$ cat src/rtl/axi_lite_master_if.sv
// Memory-side AXI4 signal bundle for axi_lite_master; the master modport faces the core-side bridge,
// the slave modport faces the SRAM/SDRAM model or crossbar port.
interface axi_lite_master_if;
  logic        io_master_awvalid;
  logic        io_master_awready;
  logic [31:0] io_master_awaddr;
  logic [2:0]  io_master_awsize;
  logic [3:0]  io_master_awid;
  logic [7:0]  io_master_awlen;
  logic [1:0]  io_master_awburst;

  logic        io_master_wvalid;
  logic        io_master_wready;
  logic [31:0] io_master_wdata;
  logic [3:0]  io_master_wstrb;
  logic        io_master_wlast;

  logic        io_master_bvalid;
  logic        io_master_bready;
  logic [1:0]  io_master_bresp;
  logic [3:0]  io_master_bid;

  logic        io_master_arvalid;
  logic        io_master_arready;
  logic [31:0] io_master_araddr;
  logic [2:0]  io_master_arsize;
  logic [3:0]  io_master_arid;
  logic [7:0]  io_master_arlen;
  logic [1:0]  io_master_arburst;

  logic        io_master_rvalid;
  logic        io_master_rready;
  logic [31:0] io_master_rdata;
  logic [1:0]  io_master_rresp;
  logic        io_master_rlast;
  logic [3:0]  io_master_rid;

  modport master (
    output io_master_awvalid, io_master_awaddr, io_master_awsize, io_master_awid,
           io_master_awlen, io_master_awburst,
    input  io_master_awready,
    output io_master_wvalid, io_master_wdata, io_master_wstrb, io_master_wlast,
    input  io_master_wready,
    input  io_master_bvalid, io_master_bresp, io_master_bid,
    output io_master_bready,
    output io_master_arvalid, io_master_araddr, io_master_arsize, io_master_arid,
           io_master_arlen, io_master_arburst,
    input  io_master_arready,
    input  io_master_rvalid, io_master_rdata, io_master_rresp, io_master_rlast, io_master_rid,
    output io_master_rready
  );

  modport slave (
    input  io_master_awvalid, io_master_awaddr, io_master_awsize, io_master_awid,
           io_master_awlen, io_master_awburst,
    output io_master_awready,
    input  io_master_wvalid, io_master_wdata, io_master_wstrb, io_master_wlast,
    output io_master_wready,
    output io_master_bvalid, io_master_bresp, io_master_bid,
    input  io_master_bready,
    input  io_master_arvalid, io_master_araddr, io_master_arsize, io_master_arid,
           io_master_arlen, io_master_arburst,
    output io_master_arready,
    output io_master_rvalid, io_master_rdata, io_master_rresp, io_master_rlast, io_master_rid,
    input  io_master_rready
  );
endinterface

$ cat src/rtl/axi_lite_master.sv
// Single-outstanding core load/store to single-beat AXI4 bridge; best case 3 cycles accept-to-response.
// One transaction in flight: req_ready only in IDLE, response held until resp_ready, R/B guarded by a watchdog.
module axi_lite_master #(
  parameter logic [3:0]  AXI_ID  = 4'h0,
  parameter int unsigned TIMEOUT = 1023
) (
  input  logic        clk,
  input  logic        reset,
  input  logic        req_valid,
  output logic        req_ready,
  input  logic        req_wen,
  input  logic [31:0] req_addr,
  input  logic [31:0] req_wdata,
  input  logic [3:0]  req_wstrb,
  input  logic [2:0]  req_size,
  output logic        resp_valid,
  input  logic        resp_ready,
  output logic [31:0] resp_rdata,
  output logic        resp_err,
  axi_lite_master_if.master axi
);
  localparam int unsigned TLIM = (TIMEOUT == 0) ? 1 : TIMEOUT;
  localparam int          CW   = $clog2(TLIM + 1);

  typedef enum logic [2:0] {IDLE, AR, R, AW_W, B, RESP} state_t;
  state_t state, state_nxt;

  logic [31:0]   addr_q, wdata_q, rdata_q;
  logic [3:0]    wstrb_q;
  logic [2:0]    size_q;
  logic          arvalid_q, awvalid_q, wvalid_q, aw_done, w_done, err_q;
  logic [CW-1:0] wd_cnt;
  logic          accept, ar_hs, aw_hs, w_hs, r_hs, b_hs, in_wait, wd_hit;

  assign accept  = req_valid && (state == IDLE);
  assign ar_hs   = arvalid_q && axi.io_master_arready;
  assign aw_hs   = awvalid_q && axi.io_master_awready;
  assign w_hs    = wvalid_q && axi.io_master_wready;
  assign r_hs    = (state == R) && axi.io_master_rvalid;
  assign b_hs    = (state == B) && axi.io_master_bvalid;
  assign in_wait = (state == R) || (state == B);
  // Fires on the cycle the counter would reach TIMEOUT, so R/B last exactly TIMEOUT cycles.
  assign wd_hit  = (TIMEOUT != 0) && in_wait && (wd_cnt == CW'(TLIM - 1));

  always_ff @(posedge clk or negedge reset) begin
    if (!reset) state <= IDLE;
    else        state <= state_nxt;
  end

  always_comb begin
    state_nxt = state;
    case (state)
      IDLE:    if (accept) state_nxt = req_wen ? AW_W : AR;
      AR:      if (ar_hs) state_nxt = R;
      R:       if (r_hs || wd_hit) state_nxt = RESP;
      AW_W:    if ((aw_done || aw_hs) && (w_done || w_hs)) state_nxt = B;
      B:       if (b_hs || wd_hit) state_nxt = RESP;
      RESP:    if (resp_ready) state_nxt = IDLE;
      default: state_nxt = IDLE;
    endcase
  end

  always_ff @(posedge clk or negedge reset) begin
    if (!reset) begin
      addr_q    <= '0;
      wdata_q   <= '0;
      wstrb_q   <= '0;
      size_q    <= '0;
      arvalid_q <= 1'b0;
      awvalid_q <= 1'b0;
      wvalid_q  <= 1'b0;
      aw_done   <= 1'b0;
      w_done    <= 1'b0;
      rdata_q   <= '0;
      err_q     <= 1'b0;
      wd_cnt    <= '0;
    end else begin
      if (accept) begin
        addr_q    <= req_addr;
        wdata_q   <= req_wdata;
        wstrb_q   <= req_wstrb;
        size_q    <= req_size;
        arvalid_q <= !req_wen;
        awvalid_q <= req_wen;
        wvalid_q  <= req_wen;
      end
      if (ar_hs) arvalid_q <= 1'b0;
      if (aw_hs) awvalid_q <= 1'b0;
      if (w_hs)  wvalid_q  <= 1'b0;

      if (state == AW_W && state_nxt != AW_W) begin
        aw_done <= 1'b0;
        w_done  <= 1'b0;
      end else begin
        if (aw_hs) aw_done <= 1'b1;
        if (w_hs)  w_done  <= 1'b1;
      end

      if (r_hs) begin
        rdata_q <= axi.io_master_rdata;
        err_q   <= (axi.io_master_rresp != 2'b00);
      end else if (b_hs) begin
        rdata_q <= '0;
        err_q   <= (axi.io_master_bresp != 2'b00);
      end else if (wd_hit) begin
        rdata_q <= '0;
        err_q   <= 1'b1;
      end

      wd_cnt <= in_wait ? wd_cnt + CW'(1) : '0;
    end
  end

  // req_ready is forced low while reset is held, even though the state already reads IDLE.
  assign req_ready  = reset && (state == IDLE);
  assign resp_valid = (state == RESP);
  assign resp_rdata = rdata_q;
  assign resp_err   = err_q;

  assign axi.io_master_awvalid = awvalid_q;
  assign axi.io_master_awaddr  = addr_q;
  assign axi.io_master_awsize  = size_q;
  assign axi.io_master_awid    = AXI_ID;
  assign axi.io_master_awlen   = 8'h00;
  assign axi.io_master_awburst = 2'b01;
  assign axi.io_master_wvalid  = wvalid_q;
  assign axi.io_master_wdata   = wdata_q;
  assign axi.io_master_wstrb   = wstrb_q;
  assign axi.io_master_wlast   = 1'b1;
  assign axi.io_master_bready  = (state == B);
  assign axi.io_master_arvalid = arvalid_q;
  assign axi.io_master_araddr  = addr_q;
  assign axi.io_master_arsize  = size_q;
  assign axi.io_master_arid    = AXI_ID;
  assign axi.io_master_arlen   = 8'h00;
  assign axi.io_master_arburst = 2'b01;
  assign axi.io_master_rready  = (state == R);

  logic unused_axi;
  assign unused_axi = ^{axi.io_master_bid, axi.io_master_rid, axi.io_master_rlast};
endmodule

$ cat src/flat_wrapper.sv
// flat-port wrapper written by rule: the top's interface ports become plain ports
module axi_lite_master_flat 
#(
  parameter logic [3:0]  AXI_ID  = 4'h0,
  parameter int unsigned TIMEOUT = 1023
)
  (clk, reset, req_valid, req_ready, req_wen, req_addr, req_wdata, req_wstrb, req_size, resp_valid, resp_ready, resp_rdata, resp_err, axi_io_master_awvalid, axi_io_master_awaddr, axi_io_master_awsize, axi_io_master_awid, axi_io_master_awlen, axi_io_master_awburst, axi_io_master_awready, axi_io_master_wvalid, axi_io_master_wdata, axi_io_master_wstrb, axi_io_master_wlast, axi_io_master_wready, axi_io_master_bvalid, axi_io_master_bresp, axi_io_master_bid, axi_io_master_bready, axi_io_master_arvalid, axi_io_master_araddr, axi_io_master_arsize, axi_io_master_arid, axi_io_master_arlen, axi_io_master_arburst, axi_io_master_arready, axi_io_master_rvalid, axi_io_master_rdata, axi_io_master_rresp, axi_io_master_rlast, axi_io_master_rid, axi_io_master_rready);
  axi_lite_master_if axi_i ();
  input  logic clk;
  input  logic reset;
  input  logic req_valid;
  output logic req_ready;
  input  logic req_wen;
  input  logic [31:0] req_addr;
  input  logic [31:0] req_wdata;
  input  logic [3:0] req_wstrb;
  input  logic [2:0] req_size;
  output logic resp_valid;
  input  logic resp_ready;
  output logic [31:0] resp_rdata;
  output logic resp_err;
  output wire logic [$bits(axi_i.io_master_awvalid)-1:0] axi_io_master_awvalid;
  output wire logic [$bits(axi_i.io_master_awaddr)-1:0] axi_io_master_awaddr;
  output wire logic [$bits(axi_i.io_master_awsize)-1:0] axi_io_master_awsize;
  output wire logic [$bits(axi_i.io_master_awid)-1:0] axi_io_master_awid;
  output wire logic [$bits(axi_i.io_master_awlen)-1:0] axi_io_master_awlen;
  output wire logic [$bits(axi_i.io_master_awburst)-1:0] axi_io_master_awburst;
  input wire logic [$bits(axi_i.io_master_awready)-1:0] axi_io_master_awready;
  output wire logic [$bits(axi_i.io_master_wvalid)-1:0] axi_io_master_wvalid;
  output wire logic [$bits(axi_i.io_master_wdata)-1:0] axi_io_master_wdata;
  output wire logic [$bits(axi_i.io_master_wstrb)-1:0] axi_io_master_wstrb;
  output wire logic [$bits(axi_i.io_master_wlast)-1:0] axi_io_master_wlast;
  input wire logic [$bits(axi_i.io_master_wready)-1:0] axi_io_master_wready;
  input wire logic [$bits(axi_i.io_master_bvalid)-1:0] axi_io_master_bvalid;
  input wire logic [$bits(axi_i.io_master_bresp)-1:0] axi_io_master_bresp;
  input wire logic [$bits(axi_i.io_master_bid)-1:0] axi_io_master_bid;
  output wire logic [$bits(axi_i.io_master_bready)-1:0] axi_io_master_bready;
  output wire logic [$bits(axi_i.io_master_arvalid)-1:0] axi_io_master_arvalid;
  output wire logic [$bits(axi_i.io_master_araddr)-1:0] axi_io_master_araddr;
  output wire logic [$bits(axi_i.io_master_arsize)-1:0] axi_io_master_arsize;
  output wire logic [$bits(axi_i.io_master_arid)-1:0] axi_io_master_arid;
  output wire logic [$bits(axi_i.io_master_arlen)-1:0] axi_io_master_arlen;
  output wire logic [$bits(axi_i.io_master_arburst)-1:0] axi_io_master_arburst;
  input wire logic [$bits(axi_i.io_master_arready)-1:0] axi_io_master_arready;
  input wire logic [$bits(axi_i.io_master_rvalid)-1:0] axi_io_master_rvalid;
  input wire logic [$bits(axi_i.io_master_rdata)-1:0] axi_io_master_rdata;
  input wire logic [$bits(axi_i.io_master_rresp)-1:0] axi_io_master_rresp;
  input wire logic [$bits(axi_i.io_master_rlast)-1:0] axi_io_master_rlast;
  input wire logic [$bits(axi_i.io_master_rid)-1:0] axi_io_master_rid;
  output wire logic [$bits(axi_i.io_master_rready)-1:0] axi_io_master_rready;
  assign axi_io_master_awvalid = axi_i.io_master_awvalid;
  assign axi_io_master_awaddr = axi_i.io_master_awaddr;
  assign axi_io_master_awsize = axi_i.io_master_awsize;
  assign axi_io_master_awid = axi_i.io_master_awid;
  assign axi_io_master_awlen = axi_i.io_master_awlen;
  assign axi_io_master_awburst = axi_i.io_master_awburst;
  assign axi_i.io_master_awready = axi_io_master_awready;
  assign axi_io_master_wvalid = axi_i.io_master_wvalid;
  assign axi_io_master_wdata = axi_i.io_master_wdata;
  assign axi_io_master_wstrb = axi_i.io_master_wstrb;
  assign axi_io_master_wlast = axi_i.io_master_wlast;
  assign axi_i.io_master_wready = axi_io_master_wready;
  assign axi_i.io_master_bvalid = axi_io_master_bvalid;
  assign axi_i.io_master_bresp = axi_io_master_bresp;
  assign axi_i.io_master_bid = axi_io_master_bid;
  assign axi_io_master_bready = axi_i.io_master_bready;
  assign axi_io_master_arvalid = axi_i.io_master_arvalid;
  assign axi_io_master_araddr = axi_i.io_master_araddr;
  assign axi_io_master_arsize = axi_i.io_master_arsize;
  assign axi_io_master_arid = axi_i.io_master_arid;
  assign axi_io_master_arlen = axi_i.io_master_arlen;
  assign axi_io_master_arburst = axi_i.io_master_arburst;
  assign axi_i.io_master_arready = axi_io_master_arready;
  assign axi_i.io_master_rvalid = axi_io_master_rvalid;
  assign axi_i.io_master_rdata = axi_io_master_rdata;
  assign axi_i.io_master_rresp = axi_io_master_rresp;
  assign axi_i.io_master_rlast = axi_io_master_rlast;
  assign axi_i.io_master_rid = axi_io_master_rid;
  assign axi_io_master_rready = axi_i.io_master_rready;
  axi_lite_master #(.AXI_ID(AXI_ID), .TIMEOUT(TIMEOUT)) u_core (.clk(clk), .reset(reset), .req_valid(req_valid), .req_ready(req_ready), .req_wen(req_wen), .req_addr(req_addr), .req_wdata(req_wdata), .req_wstrb(req_wstrb), .req_size(req_size), .resp_valid(resp_valid), .resp_ready(resp_ready), .resp_rdata(resp_rdata), .resp_err(resp_err), .axi(axi_i));
endmodule
$ cat config.mk
export PLATFORM = asap7
export DESIGN_NAME = axi_lite_master_flat
export DESIGN_NICKNAME = d
export VERILOG_FILES = /design/src/rtl/axi_lite_master_if.sv /design/src/rtl/axi_lite_master.sv /design/src/flat_wrapper.sv
export SDC_FILE = /design/constraint.sdc
export NUM_CORES = 1
export LEC_CHECK = 0
export BUFFER_PORTS_ARGS = -buffer_cell BUFx2_ASAP7_75t_R
export CAP_MARGIN = 5
export CORE_AREA = 0.8 0.8 13.3 13.5
export CORNER = BC
export CTS_BUF_LIST = BUFx4_ASAP7_75t_R BUFx8_ASAP7_75t_R
export DETAILED_ROUTE_END_ITERATION = 6
export DIE_AREA = 0 0 14.1 14.3
export PLACE_DENSITY = 0.95
export SYNTH_ARGS = -nofsm -noshare
export SYNTH_HDL_FRONTEND = slang
export SYNTH_SLANG_ARGS = --single-unit
$ cat constraint.sdc
# times in ps, capacitances in fF
create_clock -name clk -period 580 [get_ports clk]
set_input_delay 116 -clock clk [delete_from_list [all_inputs] [get_ports clk]]
set_output_delay 116 -clock clk [all_outputs]
set_load 1 [all_outputs]
==> results.sh, run 1 <==
export IMPL_startpoint_type="flop"
export IMPL_crit_fanout=34
export IMPL_worstMarginPinSlew_ps=185
export IMPL_ant_nets=0
export IMPL_rsz0062_at_grt="no"
export IMPL_hp_class="flop to flop"
export IMPL_ios=301
export IMPL_min_path_cells=2
export IMPL_synth_top_area_cell="DFFASRHQNx1"
export IMPL_setup_tns_ps=0
export IMPL_portBuffers=262
export IMPL_dr_pass1_iters=4
export IMPL_holdBufCountCts=0
export IMPL_initialDrtViolationCount=213
export IMPL_min_period_ps=387
export IMPL_finalWirelength_um=1930
export IMPL_placed_area_um2=104
export IMPL_grt_usage_pct=11.7
export IMPL_outcome="finished, final reports clean"
export IMPL_diodes=0
export IMPL_vias_per_cell=6.49
export IMPL_cp_end_kind="primary output"
export IMPL_dieArea_um2=202
export IMPL_syn_inst=586
export IMPL_syn_area_um2=82.7
export IMPL_synthFlopType="DFFASRHQNx1"
export IMPL_power_density_mw_per_mm2=14300
export IMPL_reg2reg_depth=5
export IMPL_fp_dieW_um=14.1
export IMPL_cts_setup_buffers=0
export IMPL_synth_seq_cells=122
export IMPL_yosysUniqueCellTypes=29
export IMPL_overflow=0
export IMPL_initial_core_util_pct=52.2
export IMPL_drc_errors=0
export IMPL_async_flop_share_pct=100
export IMPL_hold_violations=0
export IMPL_peakVddDrop_uv=4670
export IMPL_grt_pass1_vias=6367
export IMPL_grt_pass1_wl_um=3030
export IMPL_slew_viol_final=0
export IMPL_die_h_um=14.3
export IMPL_critical_path_class="flop to primary output"
export IMPL_highest_layer="M5"
export IMPL_hold_end="u_core.resp_rdata[29]"
export IMPL_fin_crit_sh_pct=66.7
export IMPL_yosysSeqAreaShare_pct=55.9
export IMPL_stdcell_area_um2=108
export IMPL_tritoncts="done"
export IMPL_pre_cts_ws_ps=242
export IMPL_wire_per_inst_um=1.87
export IMPL_cpPeakStageDelay_ps=75
export IMPL_cp_cell_sequence="INVx1 -> AND3x1 -> BUFx2"
export IMPL_clock_latency_ps=56
export IMPL_num_vias=6672
export IMPL_r2r_slack_ps=285
export IMPL_dpl_hpwl_um=1420
export IMPL_holdCritStartpoint="u_core.resp_rdata[29]"
export IMPL_crit_slowest_cell="AND3x1"
export IMPL_gp_congestion=0.585
export IMPL_arrival_ps=271
export IMPL_reg2reg_from="u_core.state[2]"
export IMPL_cts_sinks=122
export IMPL_setup_viol=0
export IMPL_synth_top_cells_by_count="DFFASRHQNx1 (122), INVx1 (115), BUFx2 (94), AND3x1 (79), AO21x1 (70)"
export IMPL_avgSynthCellArea_um2=0.141
export IMPL_fmax_mhz=2580
export IMPL_areaGrowthSynthToFinish_pct=31.0
export IMPL_power_leakage_nw=46.4
export IMPL_finalWorstSetupSlack_ps=193
export IMPL_required_ps=464
export IMPL_cts_buffer_depth=2
export IMPL_root_buffer="BUFx4"
export IMPL_wl_m3_um=943
export IMPL_yosysTopAreaCellShare_pct=55.9
export IMPL_htree_levels=4
export IMPL_wl_m2_um=536
export IMPL_final_nets=1047
export IMPL_wl_m4_um=253
export IMPL_grt_max_degree=70
export IMPL_std_cell_rows=47
export IMPL_cts_resized=0
export IMPL_numCtsBuffers=17
export IMPL_synthTopCellsByArea="DFFASRHQNx1 (56%), AND3x1 (8.4%), BUFx2 (8.3%)"
export IMPL_yosysWarnings=1
export IMPL_max_cap_violations=0
export IMPL_finalClockSkew_ps=3.57
export IMPL_core_area_um2=158
export IMPL_slew_limit_headroom_pct=42.2
export IMPL_yosysMostFrequentCell="DFFASRHQNx1"
export IMPL_reg2reg_to="u_core.state[1]"
export IMPL_drive_above_1_share_pct=35.4
export IMPL_clk_pin_slew_ps=11
where the power goes:
group          switching (mW)  leakage, nW  total, mW  internal [mW]
Sequential             0.0552         13.7      0.561          0.506
Combinational           0.350         29.2      0.696          0.345
Clock                   0.121         3.54      0.291          0.170
critical path, delay by kind of cell (launching register included):
family | cells | cell delay (ps)
AND/OR/NAND/NOR | 1 | 75
flip-flops | 1 | 66
buffers and inverters | 2 | 58
flip-flops by register name, summed over array words and instances (netlist names):
register / cells
u_core.aw_done: 1
u_core.axi.io_master_araddr: 32
u_core.axi.io_master_arsize: 3
u_core.axi.io_master_arvalid: 1
u_core.axi.io_master_awvalid: 1
u_core.axi.io_master_wdata: 32
u_core.axi.io_master_wstrb: 4
u_core.axi.io_master_wvalid: 1
u_core.resp_err: 1
u_core.resp_rdata: 32
u_core.state: 3
u_core.w_done: 1
u_core.wd_cnt: 10
logic make-up (layout without fill, tap and decap cells):
kind of cell,after synthesis,in the layout,share of synthesized area (%)
buffers and inverters,214,413,15.1
XOR/XNOR,3,3,0.582
AO/OA/AOI/OAI,122,122,14.8
AND/OR/NAND/NOR,123,123,13.5
flip-flops,122,122,55.9
other,2,151,0.106
layout by cell type (no fill, tap or decap), types with 8 or more instances in the layout:
master	synthesis	routed
AND2x2	9	9
AND3x1	79	78
AO21x1	70	70
AO32x1	33	33
BUFx2	94	261
BUFx8	0	18
DFFASRHQNx1	122	122
INVx1	115	115
NAND2x1	9	8
TIEHIx1	1	125
TIELOx1	1	26
cell type report:
| class | count | area, um^2 |
|---|---|---|
| Clock buffer | 24 | 3.76 |
| Timing Repair Buffer | 266 | 19.5 |
| Clock inverter | 8 | 0.539 |
| Sequential cell | 122 | 46.2 |
| Inverter | 115 | 5.03 |
| Tap cell | 94 | 2.74 |
| Tie cell | 151 | 6.60 |
| Fill cell | 782 | 50.0 |
| Multi-Input combinational cell | 248 | 23.9 |
worst max-delay path by stage:
| stage | startpoint | slack, ps | endpoint |
|---|---|---|---|
| floorplan | u_core.state[2] | 303 | req_ready |
| global placement | reset | 246 | req_ready |
| detailed placement | reset | 242 | req_ready |
| CTS | u_core.state[1] | 203 | axi_io_master_rready |
| global route | u_core.state[1] | 189 | axi_io_master_rready |
| finish | u_core.state[1] | 193 | axi_io_master_rready |
routing by layer:
metal	global-route usage [%]	vias up
M2	23.7	3415
M6	0	0
M3	22.8	645
M4	4.01	232
M7	0	-
M1	-	2380
M5	7.48	0
stage by stage:
stage | hold slack (ps) | total power, mW | std cells | utilization [%]
after global placement | 45.9 | 1.25 | 996 | 65.7
final | 46.3 | 1.55 | 1028 | 68.4
after floorplan | 46.6 | 1.05 | 735 | -
after detailed placement | 46.2 | 1.26 | 996 | 65.7
after CTS | 46.6 | 1.55 | 1028 | 68.4
after global routing | 47.6 | 1.60 | 1028 | 68.4
Note: power is estimated with default switching activity, not from simulation.
==> inputs of run 2 (changes only) <==
CORE_AREA = 0.8 0.8 14.5 14.7   (was 0.8 0.8 13.3 13.5)
DIE_AREA = 0 0 15.3 15.5   (was 0 0 14.1 14.3)
PLACE_DENSITY = 0.88   (was 0.95)
clock period = 330 ps   (was 580 ps; I/O delays follow)
==> run 2 against run 1 <==
Compared with the run above:
- worst setup slack lost 150 ps
- critical path type unchanged
- routed wire length rose by 5.9%
- sequential share of layout area fell by 0.34 points
- critical path depth is the same
- final cell count up 0.97%
- clock skew is 0.20 ps lower
- hold slack worse by 28 ps
- non-clock buffer count grew 2
- register-to-register slack got worse by 210 ps
- combinational power grew 77%
==> results.sh, run 2 (synthesis gave the netlist of run 1 again) <==
export IMPL_outcome="finished, final reports clean"
export IMPL_cts_resized=0
export IMPL_peakVddDrop_uv=5050
export IMPL_setup_viol=0
export IMPL_grt_usage_pct=10.4
export IMPL_clock_latency_ps=57
export IMPL_internal_power_mw=1.82
export IMPL_fp_dieW_um=15.3
export IMPL_dp_cells=1006
export IMPL_cts_setup_buffers=0
export IMPL_startpoint_type="flop"
export IMPL_finalClockSkew_ps=3.36
export IMPL_overflow=0
export IMPL_slew_limit_headroom_pct=8.99
export IMPL_dieArea_um2=237
export IMPL_max_cap_violations=0
export IMPL_diodes=0
export IMPL_crit_slowest_cell="DFFASRHQNx1"
export IMPL_switching_power_mw=0.944
export IMPL_final_common_cell="BUFx2"
export IMPL_hp_class="input port to flop"
export IMPL_num_vias=6667
export IMPL_power_frac_seq_pct=35.7
export IMPL_fin_crit_sh_pct=85.4
export IMPL_cp_cell_sequence="AND3x2 -> AND2x2 -> BUFx2"
export IMPL_cts_buffer_depth=2
export IMPL_required_ps=264
export IMPL_cpPeakStageDelay_ps=66
export IMPL_critical_path_class="flop to primary output"
export IMPL_clk_pin_slew_ps=12
export IMPL_root_buffer="BUFx4"
export IMPL_initial_core_util_pct=44.0
export IMPL_hold_violations=0
export IMPL_holdBufCountCts=0
export IMPL_cts_sinks=122
export IMPL_final_cell_mix="BUFx2 (261), TIEHIx1 (125), DFFASRHQNx1 (122)"
export IMPL_fin_util_pct=58.0
export IMPL_drive_above_1_share_pct=35.6
export IMPL_areaGrowthSynthToFinish_pct=32.0
export IMPL_rsz0062_at_grt="no"
export IMPL_cp_end_kind="primary output"
export IMPL_die_h_um=15.5
export IMPL_whs_ps=18.3
export IMPL_switching_share_pct=34.2
export IMPL_vias_per_cell=6.42
export IMPL_min_period_ps=282
export IMPL_htree_levels=4
export IMPL_dr_pass1_iters=4
export IMPL_grt_pass1_wl_um=3110
export IMPL_placed_area_um2=105
export IMPL_std_cell_rows=51
export IMPL_dpl_hpwl_um=1500
export IMPL_setup_tns_ps=0
export IMPL_worstMarginPinSlew_ps=291
export IMPL_portBuffers=262
export IMPL_initialDrtViolationCount=182
export IMPL_slew_viol_final=0
export IMPL_power_leakage_nw=47.2
export IMPL_arrival_ps=216
export IMPL_grt_pass1_vias=6326
export IMPL_numCtsBuffers=17
export IMPL_fmax_mhz=3550
export IMPL_final_nets=1049
export IMPL_power_density_mw_per_mm2=25300
export IMPL_finalWirelength_um=2040
export IMPL_gp_congestion=0.605
export IMPL_wire_per_inst_um=1.97
export IMPL_final_cells=1038
export IMPL_crit_fanout=15
export IMPL_pwr_share_clk_pct=19.9
export IMPL_drc_errors=0
export IMPL_tritoncts="done"
export IMPL_p_comb_share_pct=44.4
export IMPL_ant_nets=0
export IMPL_stdcell_area_um2=109
export IMPL_ios=301
export IMPL_core_area_um2=188
export IMPL_grt_max_degree=123
==> run 2: cell type report <==
class | instances | area, um^2
sequential | 122 | 46.2
clock buffer | 23 | 3.88
multi-input combinational | 248 | 23.9
tap | 102 | 2.97
fill | 995 | 78.9
inverter | 115 | 5.03
timing repair buffer | 268 | 19.8
tie | 151 | 6.60
clock inverter | 9 | 0.758
==> run 2: worst paths after layout <==
kind | startpoint | to | slack (ps) | depth (start not counted)
worst max-delay path | u_core.state[2] | req_ready | 48 | 3
max in group asynchronous | reset | u_core.axi.io_master_wdata[25] | 204 | 2
min in group asynchronous | reset | u_core.axi.io_master_wdata[1] | 34 | 2
worst max register to register | u_core.state[2] | u_core.axi.io_master_wdata[19] | 79 | 4
worst min-delay path | req_wen | u_core.axi.io_master_arvalid | 18 | 2
worst min register to register | u_core.resp_rdata[25] | u_core.resp_rdata[25] | 46 | 2
==> run 2: layer usage <==
| layer | GRT usage, % | vias to the layer above | part of all wire, % | routed length, um |
|---|---|---|---|---|
| M4 | 4.34 | 243 | 12 | 237 |
| M3 | 20.2 | 559 | 48 | 974 |
| M2 | 20.3 | 3481 | 30 | 611 |
| M5 | 6.87 | 0 | 11 | 216 |
| M7 | 0 | - | 0 | 0 |
| M1 | - | 2384 | - | - |
| M6 | 0 | 0 | 0 | 0 |
==> run 2: power by group through the flow <==
stage | clock, mW | combinational, mW | sequential [mW]
final | 0.549 | 1.23 | 0.985
after floorplan | 0 | 0.864 | 0.978
after detailed placement | 0 | 1.23 | 0.998
after CTS | 0.553 | 1.23 | 0.986
after global placement | 0 | 1.21 | 0.992
after global routing | 0.574 | 1.29 | 0.997
==> run 2: critical path: cells and delay by family, from the launching register on <==
family | cells | cell delay [ps]
and+or+nand+nor | 2 | 74
DFF | 1 | 66
buffers and inverters | 1 | 14
==> run 2: through the flow <==
step           total power, mW  setup slack (ps)
2_1_floorplan             1.84               103
3_3_place_gp              2.20              81.5
3_5_place_dp              2.22              79.0
4_1_cts                   2.77              46.8
5_1_grt                   2.86              39.2
6_report                  2.76              48.0
